### src/rtl/mem_stage_pkg.sv
// Shared pipeline definitions: memory-stage FSM encoding, default widths and
// the taken-branch equation also used by the hazard unit.
package arya_pipe_defs;

    typedef enum logic {
        IDLE = 1'b0,
        BUSY = 1'b1
    } mem_state_t;

    localparam int DEF_DATAPATH_WIDTH     = 64;
    localparam int DEF_REGFILE_ADDR_WIDTH = 5;
    localparam int DEF_INST_ADDR_WIDTH    = 9;
    localparam int DEF_THREAD_BITS        = 2;
    localparam int DEF_DMEM_ADDR_WIDTH    = 8;
    localparam int DEF_DMEM_TIMEOUT       = 15;

    // Wide enough for any DMEM_TIMEOUT in 1..15.
    localparam int WAIT_CNT_W = 4;

    function automatic logic branch_taken(input logic beq, input logic bneq, input logic zero);
        return (beq & zero) | (bneq & ~zero);
    endfunction

endpackage

### src/rtl/mem_stage_if.sv
// Data-memory port with ready handshake; the pipeline side is the master.
interface mem_stage_if
    import arya_pipe_defs::*;
#(
    parameter int DATA_W = DEF_DATAPATH_WIDTH,
    parameter int ADDR_W = DEF_DMEM_ADDR_WIDTH
) ();

    logic              dmem_req;
    logic              dmem_we;
    logic [ADDR_W-1:0] dmem_addr;
    logic [DATA_W-1:0] dmem_wdata;
    logic              dmem_ready;
    logic [DATA_W-1:0] dmem_rdata;

    modport master (
        output dmem_req, dmem_we, dmem_addr, dmem_wdata,
        input  dmem_ready, dmem_rdata
    );

    modport slave (
        input  dmem_req, dmem_we, dmem_addr, dmem_wdata,
        output dmem_ready, dmem_rdata
    );

endinterface

### src/rtl/mem_stage_dmem_access_fsm.sv
// Data-memory access sequencer: state register, wait counter, registered
// dmem port and the combinational upstream stall.
//
//   state | meaning
//   IDLE  | no access outstanding; a mem_op is captured on the next edge
//   BUSY  | request on the port, waiting for dmem_ready or the timeout
module dmem_access_fsm
    import arya_pipe_defs::*;
#(
    parameter int DATAPATH_WIDTH  = DEF_DATAPATH_WIDTH,
    parameter int DMEM_ADDR_WIDTH = DEF_DMEM_ADDR_WIDTH,
    parameter int DMEM_TIMEOUT    = DEF_DMEM_TIMEOUT
) (
    input  logic                       clk,
    input  logic                       reset,
    input  logic                       mem_op,
    input  logic                       is_store,
    input  logic [DMEM_ADDR_WIDTH-1:0] addr,
    input  logic [DATAPATH_WIDTH-1:0]  wdata,
    mem_stage_if.master                dmem,
    output logic                       stall,
    output logic                       capture,
    output logic                       complete,
    output logic                       timeout_err,
    output logic                       busy
);

    localparam logic [WAIT_CNT_W-1:0] TIMEOUT_CNT = WAIT_CNT_W'(DMEM_TIMEOUT - 1);

    mem_state_t                 state, state_next;
    logic [WAIT_CNT_W-1:0]      cnt, cnt_next;
    logic                       req_q, req_next;
    logic                       we_q, we_next;
    logic [DMEM_ADDR_WIDTH-1:0] addr_q, addr_next;
    logic [DATAPATH_WIDTH-1:0]  wdata_q, wdata_next;
    logic                       timeout;

    always_ff @(posedge clk) begin
        if (reset) begin
            state   <= IDLE;
            cnt     <= '0;
            req_q   <= 1'b0;
            we_q    <= 1'b0;
            addr_q  <= '0;
            wdata_q <= '0;
        end else begin
            state   <= state_next;
            cnt     <= cnt_next;
            req_q   <= req_next;
            we_q    <= we_next;
            addr_q  <= addr_next;
            wdata_q <= wdata_next;
        end
    end

    always_comb begin
        state_next  = state;
        cnt_next    = cnt;
        req_next    = req_q;
        we_next     = we_q;
        addr_next   = addr_q;
        wdata_next  = wdata_q;
        stall       = 1'b0;
        capture     = 1'b0;
        complete    = 1'b0;
        timeout_err = 1'b0;
        timeout     = (cnt == TIMEOUT_CNT);
        case (state)
            IDLE: begin
                if (mem_op) begin
                    stall      = 1'b1;
                    capture    = 1'b1;
                    state_next = BUSY;
                    cnt_next   = '0;
                    req_next   = 1'b1;
                    we_next    = is_store;
                    addr_next  = addr;
                    wdata_next = wdata;
                end
            end
            BUSY: begin
                // Ready wins over a timeout landing in the same cycle.
                stall = ~dmem.dmem_ready & ~timeout;
                if (dmem.dmem_ready) begin
                    complete   = 1'b1;
                    state_next = IDLE;
                    req_next   = 1'b0;
                    we_next    = 1'b0;
                end else if (timeout) begin
                    timeout_err = 1'b1;
                    state_next  = IDLE;
                    req_next    = 1'b0;
                    we_next     = 1'b0;
                end else begin
                    cnt_next = cnt + 1'b1;
                end
            end
        endcase
    end

    assign busy            = (state == BUSY);
    assign dmem.dmem_req   = req_q;
    assign dmem.dmem_we    = we_q;
    assign dmem.dmem_addr  = addr_q;
    assign dmem.dmem_wdata = wdata_q;

endmodule

### src/rtl/mem_stage.sv
// Memory stage: branch resolution, data-memory access sequencing and the
// registered MEM/WB and branch-redirect outputs.
module mem_stage
    import arya_pipe_defs::*;
#(
    parameter int DATAPATH_WIDTH     = DEF_DATAPATH_WIDTH,
    parameter int REGFILE_ADDR_WIDTH = DEF_REGFILE_ADDR_WIDTH,
    parameter int INST_ADDR_WIDTH    = DEF_INST_ADDR_WIDTH,
    parameter int THREAD_BITS        = DEF_THREAD_BITS,
    parameter int DMEM_ADDR_WIDTH    = DEF_DMEM_ADDR_WIDTH,
    parameter int DMEM_TIMEOUT       = DEF_DMEM_TIMEOUT
) (
    input  logic                          clk,
    input  logic                          reset,
    input  logic [INST_ADDR_WIDTH-1:0]    branch_target_in,
    input  logic [DATAPATH_WIDTH-1:0]     accum_in,
    input  logic [DATAPATH_WIDTH-1:0]     store_data_in,
    input  logic [REGFILE_ADDR_WIDTH-1:0] WR_addr_in,
    input  logic                          WR_en_in,
    input  logic                          beq_in,
    input  logic                          bneq_in,
    input  logic                          mem_write_in,
    input  logic                          zero_in,
    input  logic                          mem_reg_sel_in,
    input  logic [THREAD_BITS-1:0]        thread_id_in,
    mem_stage_if.master                   dmem,
    output logic                          stall_out,
    output logic [DATAPATH_WIDTH-1:0]     wb_data_out,
    output logic [REGFILE_ADDR_WIDTH-1:0] wb_addr_out,
    output logic                          wb_en_out,
    output logic [THREAD_BITS-1:0]        wb_thread_id_out,
    output logic                          pc_load_out,
    output logic [INST_ADDR_WIDTH-1:0]    pc_target_out,
    output logic [THREAD_BITS-1:0]        pc_thread_out,
    output logic                          mem_error_out
);

    logic                          mem_op;
    logic                          taken;
    logic                          capture;
    logic                          complete;
    logic                          timeout_err;
    logic                          busy;
    logic [REGFILE_ADDR_WIDTH-1:0] lat_addr;
    logic                          lat_en;
    logic                          lat_load;
    logic [THREAD_BITS-1:0]        lat_thread;

    assign mem_op = mem_write_in | mem_reg_sel_in;
    assign taken  = branch_taken(beq_in, bneq_in, zero_in);

    dmem_access_fsm #(
        .DATAPATH_WIDTH  (DATAPATH_WIDTH),
        .DMEM_ADDR_WIDTH (DMEM_ADDR_WIDTH),
        .DMEM_TIMEOUT    (DMEM_TIMEOUT)
    ) u_fsm (
        .clk         (clk),
        .reset       (reset),
        .mem_op      (mem_op),
        .is_store    (mem_write_in),
        .addr        (accum_in[DMEM_ADDR_WIDTH-1:0]),
        .wdata       (store_data_in),
        .dmem        (dmem),
        .stall       (stall_out),
        .capture     (capture),
        .complete    (complete),
        .timeout_err (timeout_err),
        .busy        (busy)
    );

    always_ff @(posedge clk) begin
        if (reset) begin
            wb_data_out      <= '0;
            wb_addr_out      <= '0;
            wb_en_out        <= 1'b0;
            wb_thread_id_out <= '0;
            pc_load_out      <= 1'b0;
            pc_target_out    <= '0;
            pc_thread_out    <= '0;
            mem_error_out    <= 1'b0;
            lat_addr         <= '0;
            lat_en           <= 1'b0;
            lat_load         <= 1'b0;
            lat_thread       <= '0;
        end else begin
            pc_load_out   <= 1'b0;
            mem_error_out <= 1'b0;
            if (capture) begin
                // A branch flagged together with a mem_op is dropped.
                lat_addr   <= WR_addr_in;
                lat_en     <= WR_en_in;
                lat_load   <= ~mem_write_in;
                lat_thread <= thread_id_in;
                wb_en_out  <= 1'b0;
            end else if (complete) begin
                wb_addr_out      <= lat_addr;
                wb_thread_id_out <= lat_thread;
                wb_en_out        <= lat_load & lat_en;
                if (lat_load) begin
                    wb_data_out <= dmem.dmem_rdata;
                end
            end else if (timeout_err) begin
                wb_addr_out      <= lat_addr;
                wb_thread_id_out <= lat_thread;
                wb_en_out        <= 1'b0;
                mem_error_out    <= 1'b1;
            end else if (!busy) begin
                wb_data_out      <= accum_in;
                wb_addr_out      <= WR_addr_in;
                wb_en_out        <= WR_en_in;
                wb_thread_id_out <= thread_id_in;
                pc_load_out      <= taken;
                pc_target_out    <= branch_target_in;
                pc_thread_out    <= thread_id_in;
            end else begin
                wb_en_out <= 1'b0;
            end
        end
    end

endmodule

### src/flat_wrapper.sv
// flat-port wrapper written by rule: the top's interface ports become plain ports
module mem_stage_flat import arya_pipe_defs::*;
#(
    parameter int DATAPATH_WIDTH     = DEF_DATAPATH_WIDTH,
    parameter int REGFILE_ADDR_WIDTH = DEF_REGFILE_ADDR_WIDTH,
    parameter int INST_ADDR_WIDTH    = DEF_INST_ADDR_WIDTH,
    parameter int THREAD_BITS        = DEF_THREAD_BITS,
    parameter int DMEM_ADDR_WIDTH    = DEF_DMEM_ADDR_WIDTH,
    parameter int DMEM_TIMEOUT       = DEF_DMEM_TIMEOUT
)
  (clk, reset, branch_target_in, accum_in, store_data_in, WR_addr_in, WR_en_in, beq_in, bneq_in, mem_write_in, zero_in, mem_reg_sel_in, thread_id_in, stall_out, wb_data_out, wb_addr_out, wb_en_out, wb_thread_id_out, pc_load_out, pc_target_out, pc_thread_out, mem_error_out, dmem_dmem_req, dmem_dmem_we, dmem_dmem_addr, dmem_dmem_wdata, dmem_dmem_ready, dmem_dmem_rdata);
  mem_stage_if #(.DATA_W(64), .ADDR_W(8)) dmem_i ();
  input  logic clk;
  input  logic reset;
  input  logic [INST_ADDR_WIDTH-1:0] branch_target_in;
  input  logic [DATAPATH_WIDTH-1:0] accum_in;
  input  logic [DATAPATH_WIDTH-1:0] store_data_in;
  input  logic [REGFILE_ADDR_WIDTH-1:0] WR_addr_in;
  input  logic WR_en_in;
  input  logic beq_in;
  input  logic bneq_in;
  input  logic mem_write_in;
  input  logic zero_in;
  input  logic mem_reg_sel_in;
  input  logic [THREAD_BITS-1:0] thread_id_in;
  output logic stall_out;
  output logic [DATAPATH_WIDTH-1:0] wb_data_out;
  output logic [REGFILE_ADDR_WIDTH-1:0] wb_addr_out;
  output logic wb_en_out;
  output logic [THREAD_BITS-1:0] wb_thread_id_out;
  output logic pc_load_out;
  output logic [INST_ADDR_WIDTH-1:0] pc_target_out;
  output logic [THREAD_BITS-1:0] pc_thread_out;
  output logic mem_error_out;
  output wire logic [$bits(dmem_i.dmem_req)-1:0] dmem_dmem_req;
  output wire logic [$bits(dmem_i.dmem_we)-1:0] dmem_dmem_we;
  output wire logic [$bits(dmem_i.dmem_addr)-1:0] dmem_dmem_addr;
  output wire logic [$bits(dmem_i.dmem_wdata)-1:0] dmem_dmem_wdata;
  input wire logic [$bits(dmem_i.dmem_ready)-1:0] dmem_dmem_ready;
  input wire logic [$bits(dmem_i.dmem_rdata)-1:0] dmem_dmem_rdata;
  assign dmem_dmem_req = dmem_i.dmem_req;
  assign dmem_dmem_we = dmem_i.dmem_we;
  assign dmem_dmem_addr = dmem_i.dmem_addr;
  assign dmem_dmem_wdata = dmem_i.dmem_wdata;
  assign dmem_i.dmem_ready = dmem_dmem_ready;
  assign dmem_i.dmem_rdata = dmem_dmem_rdata;
  mem_stage #(.DATAPATH_WIDTH(DATAPATH_WIDTH), .REGFILE_ADDR_WIDTH(REGFILE_ADDR_WIDTH), .INST_ADDR_WIDTH(INST_ADDR_WIDTH), .THREAD_BITS(THREAD_BITS), .DMEM_ADDR_WIDTH(DMEM_ADDR_WIDTH), .DMEM_TIMEOUT(DMEM_TIMEOUT)) u_core (.clk(clk), .reset(reset), .branch_target_in(branch_target_in), .accum_in(accum_in), .store_data_in(store_data_in), .WR_addr_in(WR_addr_in), .WR_en_in(WR_en_in), .beq_in(beq_in), .bneq_in(bneq_in), .mem_write_in(mem_write_in), .zero_in(zero_in), .mem_reg_sel_in(mem_reg_sel_in), .thread_id_in(thread_id_in), .dmem(dmem_i), .stall_out(stall_out), .wb_data_out(wb_data_out), .wb_addr_out(wb_addr_out), .wb_en_out(wb_en_out), .wb_thread_id_out(wb_thread_id_out), .pc_load_out(pc_load_out), .pc_target_out(pc_target_out), .pc_thread_out(pc_thread_out), .mem_error_out(mem_error_out));
endmodule
### config.mk
export PLATFORM = asap7
export DESIGN_NAME = mem_stage_flat
export DESIGN_NICKNAME = d
export VERILOG_FILES = /design/src/rtl/mem_stage_pkg.sv /design/src/rtl/mem_stage_if.sv /design/src/rtl/mem_stage_dmem_access_fsm.sv /design/src/rtl/mem_stage.sv /design/src/flat_wrapper.sv
export SDC_FILE = /design/constraint.sdc
export NUM_CORES = 1
export LEC_CHECK = 0
export CAP_MARGIN = 10
export CORE_MARGIN = 3
export CORE_UTILIZATION = 39
export CORNER = WC
export DETAILED_ROUTE_END_ITERATION = 12
export DONT_BUFFER_PORTS = 1
export HOLD_SLACK_MARGIN = 15.0
export SYNTH_ARGS = -nofsm -noshare
export SYNTH_HDL_FRONTEND = slang
export SYNTH_SLANG_ARGS = --single-unit
### constraint.sdc
# times in ps, capacitances in fF
create_clock -name clk -period 667 [get_ports clk]
set_input_delay 133.4 -clock clk [delete_from_list [all_inputs] [get_ports clk]]
set_output_delay 133.4 -clock clk [all_outputs]
set_load 2 [all_outputs]
== Word-level counts from Yosys, hierarchy flattened ==
Index checks and enable logic that the tools add are counted.

* Register bits after elaboration: 173
* Input port bits: 217
* Output and inout port bits: 160
* Logic and storage cells: 86

* Add/sub/neg operators: 1
* Equal/unequal tests: 9
* Muxes and demuxes: 35
* Bitwise gates (word level): 14
* Reduce and logical (&&, ||, !) cells: 9

{| class="wikitable"
|+ Operators by type and width
! cell !! count
|-
| $mux 64 || 4
|-
| $mux 1 || 17
|-
| $mux 5 || 3
|-
| $mux 4 || 3
|-
| $not 1->1 || 8
|-
| $pmux 1 s2 || 4
|-
| $pmux 4 s2 || 1
|-
| $reduce_and 4->1 || 2
|-
| $mux 2 || 3
|-
| $ne 2x1->1 const B || 3
|-
| $ne 2x2->1 const B || 3
|-
| $reduce_and 2->1 || 3
|-
| $reduce_or 5->1 || 1
|-
| $add 4x1->4 const B || 1
|-
| $and 1x1->1 || 4
|-
| $eq 4x4->1 const B || 1
|-
| $ne 3x1->1 const B || 1
|-
| $ne 3x2->1 const B || 1
|-
| $reduce_and 3->1 || 1
|-
| $reduce_or 3->1 || 1
|-
| $or 1x1->1 || 2
|-
| $reduce_or 2->1 || 1
|}

== Depth between registers and ports, before layout ==
Gate-level depths: netlist of the first run.

* Word-level depth: 6
* Depth in mapped cells: 8
* Gate-level depth less buffers: 4

== Cells and area by module ==
Synthesis of the first run repeated with hierarchy kept, for this count alone.

* Cells, all modules: 1,131
* Area, all modules: 140.026 sq um

{| class="wikitable"
|+ Modules (own cells, without submodules)
! module !! times used !! cells each !! area an instance (sq um) !! seq. area each (sq um)
|-
| mem_stage || 1 || 697 || 85.745 || 27.410
|-
| dmem_access_fsm || 1 || 434 || 54.281 || 23.036
|}

== Worst setup path after synthesis of the first run ==
No wires, ideal clock.

* Path type: input port to output port
* From: input port dmem_dmem_ready
* To: output port stall_out
* Arrival: 345.3 ps
* Required time: 533.6 ps
* Setup slack: 188.3 ps
* Stages: 6
* Buffers on the path: 2
* Path through: BUFx6f BUFx2 OR2x2 AO21x1 AND2x2 INVx1

* Word-level cells in the longest chain between the ends: 3

{| class="wikitable"
|+ RTL lines
! item !! line !! RTL
|-
| start: declaration || flat_wrapper.sv:39 || <nowiki>input wire logic [$bits(dmem_i.dmem_ready)-1:0] dmem_dmem_ready;</nowiki>
|-
| $not 1->1 || mem_stage_dmem_access_fsm.sv:83 || <nowiki>stall = ~dmem.dmem_ready & ~timeout;</nowiki>
|-
| $and 1x1->1 || mem_stage_dmem_access_fsm.sv:83 ||
|-
| $pmux 1 s2 || mem_stage_dmem_access_fsm.sv:68 || <nowiki>case (state)</nowiki>
|-
| end: declaration || flat_wrapper.sv:26 || <nowiki>output logic stall_out;</nowiki>
|}

Every way passes these cells.

== Worst setup path after layout of the first run ==
* From: register u_core.u_fsm.state, in the netlist u_core.u_fsm.busy
* To: output port stall_out

* Word-level cells in the longest chain between the ends: 2

{| class="wikitable"
|+ RTL lines
! item !! line !! RTL
|-
| start: declaration || mem_stage_dmem_access_fsm.sv:30 || <nowiki>mem_state_t state, state_next;</nowiki>
|-
| start signal: assignment || mem_stage_dmem_access_fsm.sv:47 || <nowiki>state <= state_next;</nowiki>
|-
| $not 1->1 (no line) || -- ||
|-
| $pmux 1 s2 (*) || mem_stage_dmem_access_fsm.sv:68 ||
|}

Every way passes the cells marked *; elsewhere a longest branch is shown, timed or not.

==> results of run 1 <==
## sequential cells by signal (all words and copies together) (netlist names), 2 cells and up
signal,cells
u_core.lat_thread,2
u_core.pc_thread_out,2
u_core.u_fsm.cnt,4
u_core.u_fsm.dmem.dmem_addr,8
u_core.wb_addr_out,5
u_core.u_fsm.dmem.dmem_wdata,64
u_core.lat_addr,5
u_core.wb_data_out,64
u_core.wb_thread_id_out,2
u_core.pc_target_out,9
## worst paths after layout
kind	from	end	slack [ps]	cells after the start
worst min register to register	u_core.wb_addr_out[1]	u_core.wb_addr_out[1]	78	1
worst max register to register	u_core.u_fsm.busy	u_core.wb_data_out[58]	170	5
worst max-delay path	u_core.u_fsm.busy	stall_out	98	4
worst min-delay path	WR_addr_in[1]	u_core.lat_addr[1]	28	1
## logic make-up (layout without fill, tap and decap cells)
| logic type | after synthesis | in the layout | share of synthesized area [%] |
|---|---|---|---|
| AOI/OAI and AO/OA | 260 | 260 | 25.0 |
| buffers and inverters | 426 | 243 | 23.5 |
| DFF | 173 | 173 | 39.2 |
| and+or+nand+nor | 179 | 179 | 12.4 |
## final cells by class
type / instances / area (um^2)
clock buffer: 26 / 5.37
fill: 1479 / 204
timing repair buffer: 36 / 3.18
tap: 132 / 3.85
clock inverter: 6 / 1.05
multi-input combinational: 439 / 48.1
sequential: 173 / 50.5
inverter: 175 / 7.76
## through the flow
stage | hold slack (ps) | total power (uW)
after global routing | 15.1 | 626
after global placement | 76.2 | 384
after floorplan | 74.7 | 402
after detailed placement | 77.3 | 384
after CTS | 18.5 | 613
final | 28.2 | 609
## worst register-to-register path, delay by kind of cell, from the launching register on
kind	cells	stage delay (ps)
AO/OA/AOI/OAI	2	71
buffers and inverters	2	112
flip-flops	1	135
AND/OR/NAND/NOR	1	156
## cell usage after synthesis
cell type | instances | share of area (%)
DFFHQNx1 | 173 | 39
NOR2x1 | 11 | 0.75
BUFx6f | 42 | 4.8
OR2x2 | 2 | 0.14
AOI21x1 | 2 | 0.18
OAI22x1 | 8 | 0.91
OR4x1 | 4 | 0.32
BUFx3 | 32 | 2.2
AOI22x1 | 7 | 0.79
OR3x1 | 77 | 5.2
OA21x2 | 3 | 0.24
NAND2x2 | 1 | 0.11
AO32x1 | 1 | 0.091
NAND2x1 | 12 | 0.82
AO21x1 | 17 | 1.2
BUFx12f | 4 | 0.82
AND2x2 | 4 | 0.27
AO221x1 | 67 | 7.6
NOR3x1 | 1 | 0.12
AND3x1 | 65 | 4.4
INVx2 | 1 | 0.045
BUFx2 | 173 | 9.8
INVx1 | 174 | 5.9
AND4x1 | 1 | 0.079
NOR2x2 | 1 | 0.11
OA211x2 | 155 | 14
## power groups by stage
| stage | logic (uW) | clock network (uW) | registers (uW) |
|---|---|---|---|
| floorplan | 118 | 0 | 284 |
| global placement | 98.6 | 0 | 285 |
| detailed placement | 98.9 | 0 | 285 |
| CTS | 100 | 235 | 277 |
| global route | 106 | 242 | 278 |
| finish | 100 | 231 | 277 |
## layer usage
| layer | GRT usage [%] | up-vias | share of wire [%] |
|---|---|---|---|
| M6 | 0 | 4 | 0 |
| M7 | 0 | - | 0 |
| M2 | 13.5 | 4407 | 31 |
| M4 | 7.13 | 260 | 20 |
| M1 | - | 3026 | - |
| M5 | 6.10 | 4 | 13 |
| M3 | 11.0 | 812 | 36 |
## timing repair
item                      in CTS  in global routing
hold endpoints to repair      13                 11
setup buffers                  0                  0
hold buffers                   8                 11
==> reports/results.ini, run 1 <==
[placement]
dp_cells=936
place.port_buffers=0
gp_congestion=0.575
pre_cts_ws_ps=178
place.detailed.hpwl_mm=2.84
placed_cell_area_um2=112

[power]
swShare_pct=26.4
p_leak_uw=1.35
combPwrFrac_pct=16.4
pwr-share-seq_pct=45.6
power.net_switching_uw=160
powerDensity_mw_per_mm2=5080
p_clk_share_pct=38.0
intPower_uw=447
ir_worst_vdd_uv=2130

[worst_setup_path]
crit_family=flip-flops
path_cells=OR2x2 -> AO21x1 -> AND2x2 -> INVx1
cp-start-kind=flop
cp.arrival_ps=436
critPathMaxFanout=11
crit_path_max_incr_delay_ps=135
crit_buf_inv=1
path_class=flop to output pin
cp_data_required_time_ps=534
worstSetupEndpointType=output pin
slowest_stage=DFFHQNx2

[detailed_routing]
drc=0
dr_total_vias=8513
wl_per_cell_um=3.87
antenna_left=0
drtPass1Iterations=4
m4_wirelength_um=756
wirelength_mm=3.82
drt-initial-drc-count=447
wl_m3_mm=1.37
wl_m2_mm=1.20
routed_via_density=8.63

[layout]
postLayoutCellArea_um2=120
layout-drive-gt1-share_pct=27.8
syn2layout_area_growth_pct=-7.02
nets=1059
stdcell_count=987
antenna_cells=0
utilization_pct=37.0
final_cell_mix=172 x INVx1, 172 x DFFHQNx1, 155 x OA211x2

[floorplanning]
io_pins=377
die_y_um=24.2
die_w_um=24.2
dieArea_um2=584
start_util_pct=39.8
coreArea_um2=323
num_rows=66

[clocking]
clock_tree.root_cell=BUFx4
clk_path_buf_depth=2
clk_pin_slew_worst_paths_ps=27
cts_resized=0
h-tree-depth=4
cts_tree=built
cts.sinks=173
cts_buffers=17
clk_latency_ps=128

[timing]
worst_pin_slew_ps=300
rsz0062_at_grt=false
slew_headroom_pct=6.13
finalCriticalPeriod_ps=569
post-route-worst-setup-slack_ps=97.7
fmax_mhz=1760
slew_violations=0
hold_viol=0
tns_ps=0
setup_violations=0
finalCritPeriodShare_pct=85.3
fin_worst_skew_ps=8.60

[synthesis]
ys_seq_area_share_pct=39.2
synthCells=1038
synth_cell_type_count=26
synth_warnings=1
syn-num-nets=1255
synth-seq-cells=173
syn_area_um2=129
syn_avg_cell_area_um2=0.124

[run]
cap_violations=0

[hold_path]
hold_class=primary input to flop

[global_route]
grt_pass1_wl_mm=5.16
grt_max_degree=81
grt_pass1_vias=7523
gr-total-overflow=0
track_usage_pct=7.45

[status]
status=finished clean

(Power assumes the default switching activity.)
==> run 2: changes to the inputs <==
CTS_BUF_LIST = BUFx8_ASAP7_75t_R   (was default)
==> run 2 against run 1 <==
  * Clock power shrank 24%
  * Non-clock buffer count fell by 19
  * Worst setup slack better by 34 ps
  * Final area decreased by 2.5%
  * Die area did not move
  * Worst hold slack got worse by 1.0 ps
  * First-iteration DRC count increased by 3.6%
  * Critical path type unchanged
  * Critical endpoint unchanged
  * Largest cell class unchanged
==> reports/results.ini, run 2 (synthesis results as in run 1) <==
[layout]
num-fill-cells=1482  ; +0.20%
layout-drive-gt1-share_pct=26.1  ; -1.8 points
mostFrequentLayoutCell=INVx1
syn2layout_area_growth_pct=-9.33
antenna_cells=0  ; unchanged
nets=1040  ; -1.8%
final_cell_mix=173 x INVx1, 172 x DFFHQNx1, 155 x OA211x2

[worst_setup_path]
rr_worst_depth=5  ; unchanged
slowest_stage=DFFHQNx2
cp-start-kind=flop
r2r-start=u_core.u_fsm.busy
cp_data_required_time_ps=534  ; about the same
ff2ff_setup_slack_ps=174  ; +4 ps
cp.arrival_ps=402  ; -34 ps
worstSetupEndpointType=output pin
critPathMaxFanout=11  ; unchanged
crit_path_max_incr_delay_ps=135  ; about the same
path_cells=OR2x2 -> AO21x1 -> AND2x2 -> INVx1
path_class=flop to output pin
timing.rr.end=u_core.wb_data_out[58]

[clocking]
clk_pin_slew_worst_paths_ps=28  ; about the same
cts_resized=0  ; unchanged
h-tree-depth=4  ; unchanged
clk_path_buf_depth=2  ; unchanged
cts_tree=built
cts_setup_buffers=0  ; unchanged
cts_buffers=17  ; unchanged
clk_latency_ps=94  ; -34 ps
clock_tree.root_cell=BUFx8
cts_hold_buf=0  ; -8
cts.sinks=173  ; unchanged

[timing]
setup_violations=0  ; unchanged
fmax_mhz=1870  ; +6.4%
fin_worst_skew_ps=6.77  ; -1.84 ps
post-route-worst-setup-slack_ps=132  ; +34.0 ps
hold_viol=0  ; unchanged
worst_pin_slew_ps=298  ; -2.26 ps
finalCriticalPeriod_ps=535  ; -34.0 ps
finalCritPeriodShare_pct=80.2  ; -5.1 points
tns_ps=0  ; unchanged
slew_headroom_pct=6.83  ; +0.71 points
slew_violations=0  ; unchanged
rsz0062_at_grt=false

[hold_path]
hold_class=primary input to flop
hold_path_depth=1  ; unchanged
hold_start=reset
worstHoldEndpoint=u_core.u_fsm.cnt[2]

[power]
p_leak_uw=1.29  ; -4.4%
p_clk_share_pct=31.8  ; -6.2 points
intPower_uw=392  ; -12%
power.net_switching_uw=156  ; -2.8%
ir_worst_vdd_uv=1360  ; -36%
powerDensity_mw_per_mm2=4700  ; -7.4%
swShare_pct=28.4  ; +2.0 points
combPwrFrac_pct=17.8  ; +1.4 points
pwr-share-seq_pct=50.4  ; +4.8 points

[detailed_routing]
drc=0  ; unchanged
wirelength_mm=3.79  ; -0.81%
wl_m2_mm=1.14  ; -4.9%
routed_via_density=8.72  ; +1.1%
drtPass1Iterations=4  ; unchanged
wl_m3_mm=1.34  ; -1.8%
dr_total_vias=8445  ; -0.80%
antenna_left=0  ; unchanged
drt-initial-drc-count=463  ; +3.6%
wl_per_cell_um=3.91  ; +1.1%
m4_wirelength_um=794  ; +5.0%

[placement]
gp_congestion=0.575  ; unchanged
place.port_buffers=0  ; unchanged
pre_cts_ws_ps=178  ; unchanged
place.detailed.hpwl_mm=2.84  ; unchanged

[global_route]
gr-total-overflow=0  ; unchanged
grt_pass1_wl_mm=5.14  ; -0.56%
grt_max_degree=81  ; unchanged
track_usage_pct=7.40  ; -0.046 points
grt_pass1_vias=7472  ; -0.68%

[floorplanning]
die_w_um=24.2  ; unchanged
num_rows=66  ; unchanged
io_pins=377  ; unchanged
start_util_pct=39.8  ; unchanged
coreArea_um2=323  ; unchanged
dieArea_um2=584  ; unchanged
die_y_um=24.2  ; unchanged

[status]
status=finished clean

[run]
cap_violations=0  ; unchanged

-- run 2: cell count changes in the layout (fill, tap and decap cells not counted), moves of 2 or more --
cell	before	now
INVx4	2	4
INVx2	1	5
BUFx10	20	0
BUFx2	25	5
BUFx4f	2	0
BUFx8	0	19
BUFx24	2	0
-- run 2: worst max-delay path by stage --
stage / startpoint / to / slack (ps)
2_1_floorplan: dmem_dmem_ready / stall_out / 188
3_3_place_gp: mem_write_in / u_core.wb_data_out[51] / 179
3_5_place_dp: mem_write_in / u_core.wb_data_out[51] / 178
4_1_cts: u_core.u_fsm.busy / stall_out / 123
5_1_grt: u_core.u_fsm.busy / stall_out / 115
6_report: u_core.u_fsm.busy / stall_out / 132
-- run 2: power by group through the flow --
stage / combinational [uW] / clock (uW) / sequential, uW
3_3_place_gp: 98.6 / 0 / 285
5_1_grt: 104 / 185 / 278
6_report: 97.7 / 175 / 277
2_1_floorplan: 118 / 0 / 284
3_5_place_dp: 98.9 / 0 / 285
4_1_cts: 99.1 / 178 / 277
-- run 2: per-layer routing --
layer  vias up  part of all wire (%)  GRT usage (%)
M4         253                    21           7.28
M6           6                  0.11              0
M7           -                     0              0
M1        2988                     -              -
M3         907                    35           10.9
M2        4283                    30           13.2
M5           8                    13           6.11
-- run 2: cell type report --
type	instances	area, um^2	share of cell area [%]
Clock buffer	19	3.32	2.85
Clock inverter	13	1.50	1.29
Inverter	175	7.76	6.64
Multi-Input combinational cell	439	48.1	41.2
Sequential cell	173	50.5	43.2
Tap cell	132	3.85	3.30
Timing Repair Buffer	17	1.79	1.54
-- run 2: per-stage QoR --
stage | cells | total power (uW) | hold slack, ps | area [um^2] | utilization (%)
finish | 968 | 549 | 27.2 | 117 | 36.1
CTS | 968 | 554 | 19.8 | 117 | 36.1
floorplan | 1038 | 402 | 74.7 | 129 | -
global placement | 936 | 384 | 76.2 | 112 | 34.6
detailed placement | 936 | 384 | 77.3 | 112 | 34.6
global route | 968 | 567 | 18.3 | 117 | 36.1
-- run 2: worst max-delay path, delay by kind of cell, from the launching register on --
family	cells	cell delay (ps)
AOI/OAI and AO/OA	1	45
buffers and inverters	1	27
DFF	1	135
and+or+nand+nor	2	98
==> run 3: changes to the inputs <==
ABC_AREA = 1   (was default)
clock period = 505 ps   (was 667 ps; I/O delays follow)
==> run 3 against run 2 <==
  * Worst hold slack better by 0.23 ps
  * Global-route usage up 0.22 points
  * Critical path depth up 2
  * Sequential power up 33%
  * Critical path type unchanged
  * Clock-buffer cell count down 1
  * Critical endpoint unchanged
  * Flip-flop and latch count unchanged
  * Largest cell class is now multi-input combinational cells
  * Final cell count up 18%
  * Final area up 12%
  * Via count down 0.19%
==> reports/results.ini, run 3 <==
[hold_path]
hold_path_depth=1  ; unchanged
hold_class=primary input to flop

[synthesis]
synthAdderAreaFrac_pct=0  ; unchanged
synthSimpleGateAreaFrac_pct=20.7  ; +8.4 points
ys_async_sr_fraction_pct=0  ; unchanged
synth_comb_area_leader=compound AO/OA/AOI/OAI gates
synth_top_area_cell=DFFHQNx1
synthCells=1019  ; -1.8%
synthXorXnorAreaFrac_pct=0  ; unchanged
syn_area_um2=124  ; -3.5%
synthTopCellsByArea=DFFHQNx1 41%, OA21x2 14%, AO21x1 9.5%
synth_top_area_share_pct=40.6  ; +1.4 points
syn-num-nets=1236  ; -1.5%
ys_top_cells_by_count=176 x INVx1, 173 x DFFHQNx1, 171 x OA21x2
syn_avg_cell_area_um2=0.122  ; -1.7%
synth_cell_type_count=25  ; -3.8%
yosysMostFrequentCell=INVx1
ys.flop_type=DFFHQNx1
synth-seq-cells=173  ; unchanged
synth_warnings=1  ; unchanged
synth_compound_area_share_pct=26.5  ; +1.5 points
ys_seq_area_share_pct=40.6  ; +1.4 points

[placement]
place.detailed.hpwl_mm=2.92  ; +2.8%
place.port_buffers=0  ; unchanged
dp_cells=1083  ; +16%
gp_congestion=0.570  ; -0.89%
pre_cts_ws_ps=38.2  ; -140 ps

[detailed_routing]
wirelength_mm=3.76  ; -0.82%
drtPass1Iterations=4  ; unchanged
dr_total_vias=8429  ; -0.19%
drc=0  ; unchanged
drt-initial-drc-count=206  ; -56%
wl_per_cell_um=3.29  ; -16%
antenna_left=0  ; unchanged
routed_via_density=7.37  ; -15%

[timing]
tns_ps=0  ; unchanged
fin_worst_skew_ps=8.04  ; +1.28 ps
slew_headroom_pct=32.9  ; +26 points
worst_pin_slew_ps=215  ; -83.3 ps
setup_violations=0  ; unchanged
finalCritPeriodShare_pct=94.5
finalCriticalPeriod_ps=477
fmax_mhz=2100
rsz0062_at_grt=false
post-route-worst-setup-slack_ps=28.0  ; -104 ps
hold_viol=0  ; unchanged
slew_violations=0  ; unchanged

[worst_setup_path]
cp_data_required_time_ps=404  ; -130 ps
slowest_stage=DFFHQNx2
rr_worst_depth=6  ; +1
path_cells=BUFx6f -> INVx6 -> NAND2x2 -> AOI21x1 -> NOR2x2 -> INVx3
cp-start-kind=flop
cp.arrival_ps=376  ; -26 ps
crit_buf_inv=3  ; +2
path_class=flop to output pin
critPathMaxFanout=13  ; +2
cp.depth=6  ; +2
crit_family=flip-flops
crit_path_max_incr_delay_ps=105  ; -30 ps
ff2ff_setup_slack_ps=35  ; -139 ps
worstSetupEndpointType=output pin

[clocking]
cts_buffers=17  ; unchanged
clk_latency_ps=96  ; about the same
clock_tree.root_cell=BUFx8
cts.sinks=173  ; unchanged
h-tree-depth=4  ; unchanged
cts_tree=built
clk_pin_slew_worst_paths_ps=32  ; +4 ps
clk_path_buf_depth=2  ; unchanged

[global_route]
gr-total-overflow=0  ; unchanged
track_usage_pct=7.62  ; +0.22 points
grt_max_degree=86  ; +6.2%
grt_pass1_wl_mm=5.14  ; about the same
grt_pass1_vias=7595  ; +1.6%

[layout]
syn2layout_area_growth_pct=5.32
utilization_pct=41.8  ; +5.7 points
num-fill-cells=1531  ; +3.3%
stdcell_count=1143  ; +18%
seqCellArea_um2=50.5  ; unchanged
layout-drive-gt1-share_pct=32.1  ; +6.0 points
multi_input_area_um2=58.7  ; +22%
antenna_cells=0  ; unchanged
final_cell_mix=175 x INVx1, 172 x DFFHQNx1, 171 x OA21x2
nets=1217  ; +17%
mostFrequentLayoutCell=INVx1

[floorplanning]
die_y_um=23.9  ; -1.3%
coreArea_um2=313  ; -3.3%
start_util_pct=39.7  ; -0.10 points
die_w_um=23.9  ; -1.3%
num_rows=65  ; -1.5%
io_pins=377  ; unchanged
dieArea_um2=569  ; -2.6%

[power]
p_leak_uw=1.56  ; +21%
powerDensity_mw_per_mm2=5910  ; +26%
power_uw=773  ; +41%
ir_worst_vdd_uv=1890  ; +40%

[status]
status=finished clean

[run]
cap_violations=0  ; unchanged

run 3: worst register-to-register path: cells and delay by family (launching register included):
kind,cells,stage delay (ps)
AO/OA/AOI/OAI,2,138
buffers and inverters,2,131
flip-flops,1,105
AND/OR/NAND/NOR,2,88
run 3: final cells by class:
class	instances	share of cell area, %
multi-input combinational	586	44.9
timing repair buffer	39	2.70
timing repair inverter	2	0.134
sequential	173	38.6
clock buffer	18	2.41
clock inverter	14	2.21
inverter	181	6.23
tap	130	2.90
run 3: per-stage QoR:
step / hold slack (ps) / area [um^2]
detailed placement: 79.2 / 123
floorplan: 74.5 / 124
CTS: 21.2 / 130
global route: 18.7 / 131
global placement: 78.7 / 123
finish: 27.4 / 131
run 3: cells by family after synthesis:
kind of cell,after synthesis
compound gates,337
buf+inv,260
simple gates,249
flops,173
run 3: metal layers:
layer	vias to the layer above	track usage [%]	wire length [um]
M1	3191	-	-
M2	4336	13.4	1170
M3	637	12.5	1420
M4	259	6.24	615
M5	4	6.20	539
M6	2	0	3
M7	-	0	0
run 3: final timing paths:
path / to / start
setup / recovery: stall_out / u_core.u_fsm.busy
hold / removal: u_core.lat_thread[1] / thread_id_in[1]
setup reg to reg: u_core.wb_thread_id_out[1] / u_core.u_fsm.busy
hold reg to reg: u_core.lat_addr[3] / u_core.lat_addr[3]
run 3: what timing repair did:
item | in CTS | in global routing
setup endpoints to repair | 1 | 1
hold endpoints to repair | 18 | 0
pin swaps | 0 | 1
gates cloned | 1 | 1
resized for setup | 2 | 2
hold buffers | 16 | 0
setup buffers | 5 | 5
run 3: report_power, final:
| group | internal, uW | total [uW] | switching (uW) |
|---|---|---|---|
| Clock | 109 | 242 | 132 |
| Sequential | 357 | 368 | 11.3 |
| Combinational | 65.1 | 163 | 96.7 |
| Total | 531 | 773 | 240 |
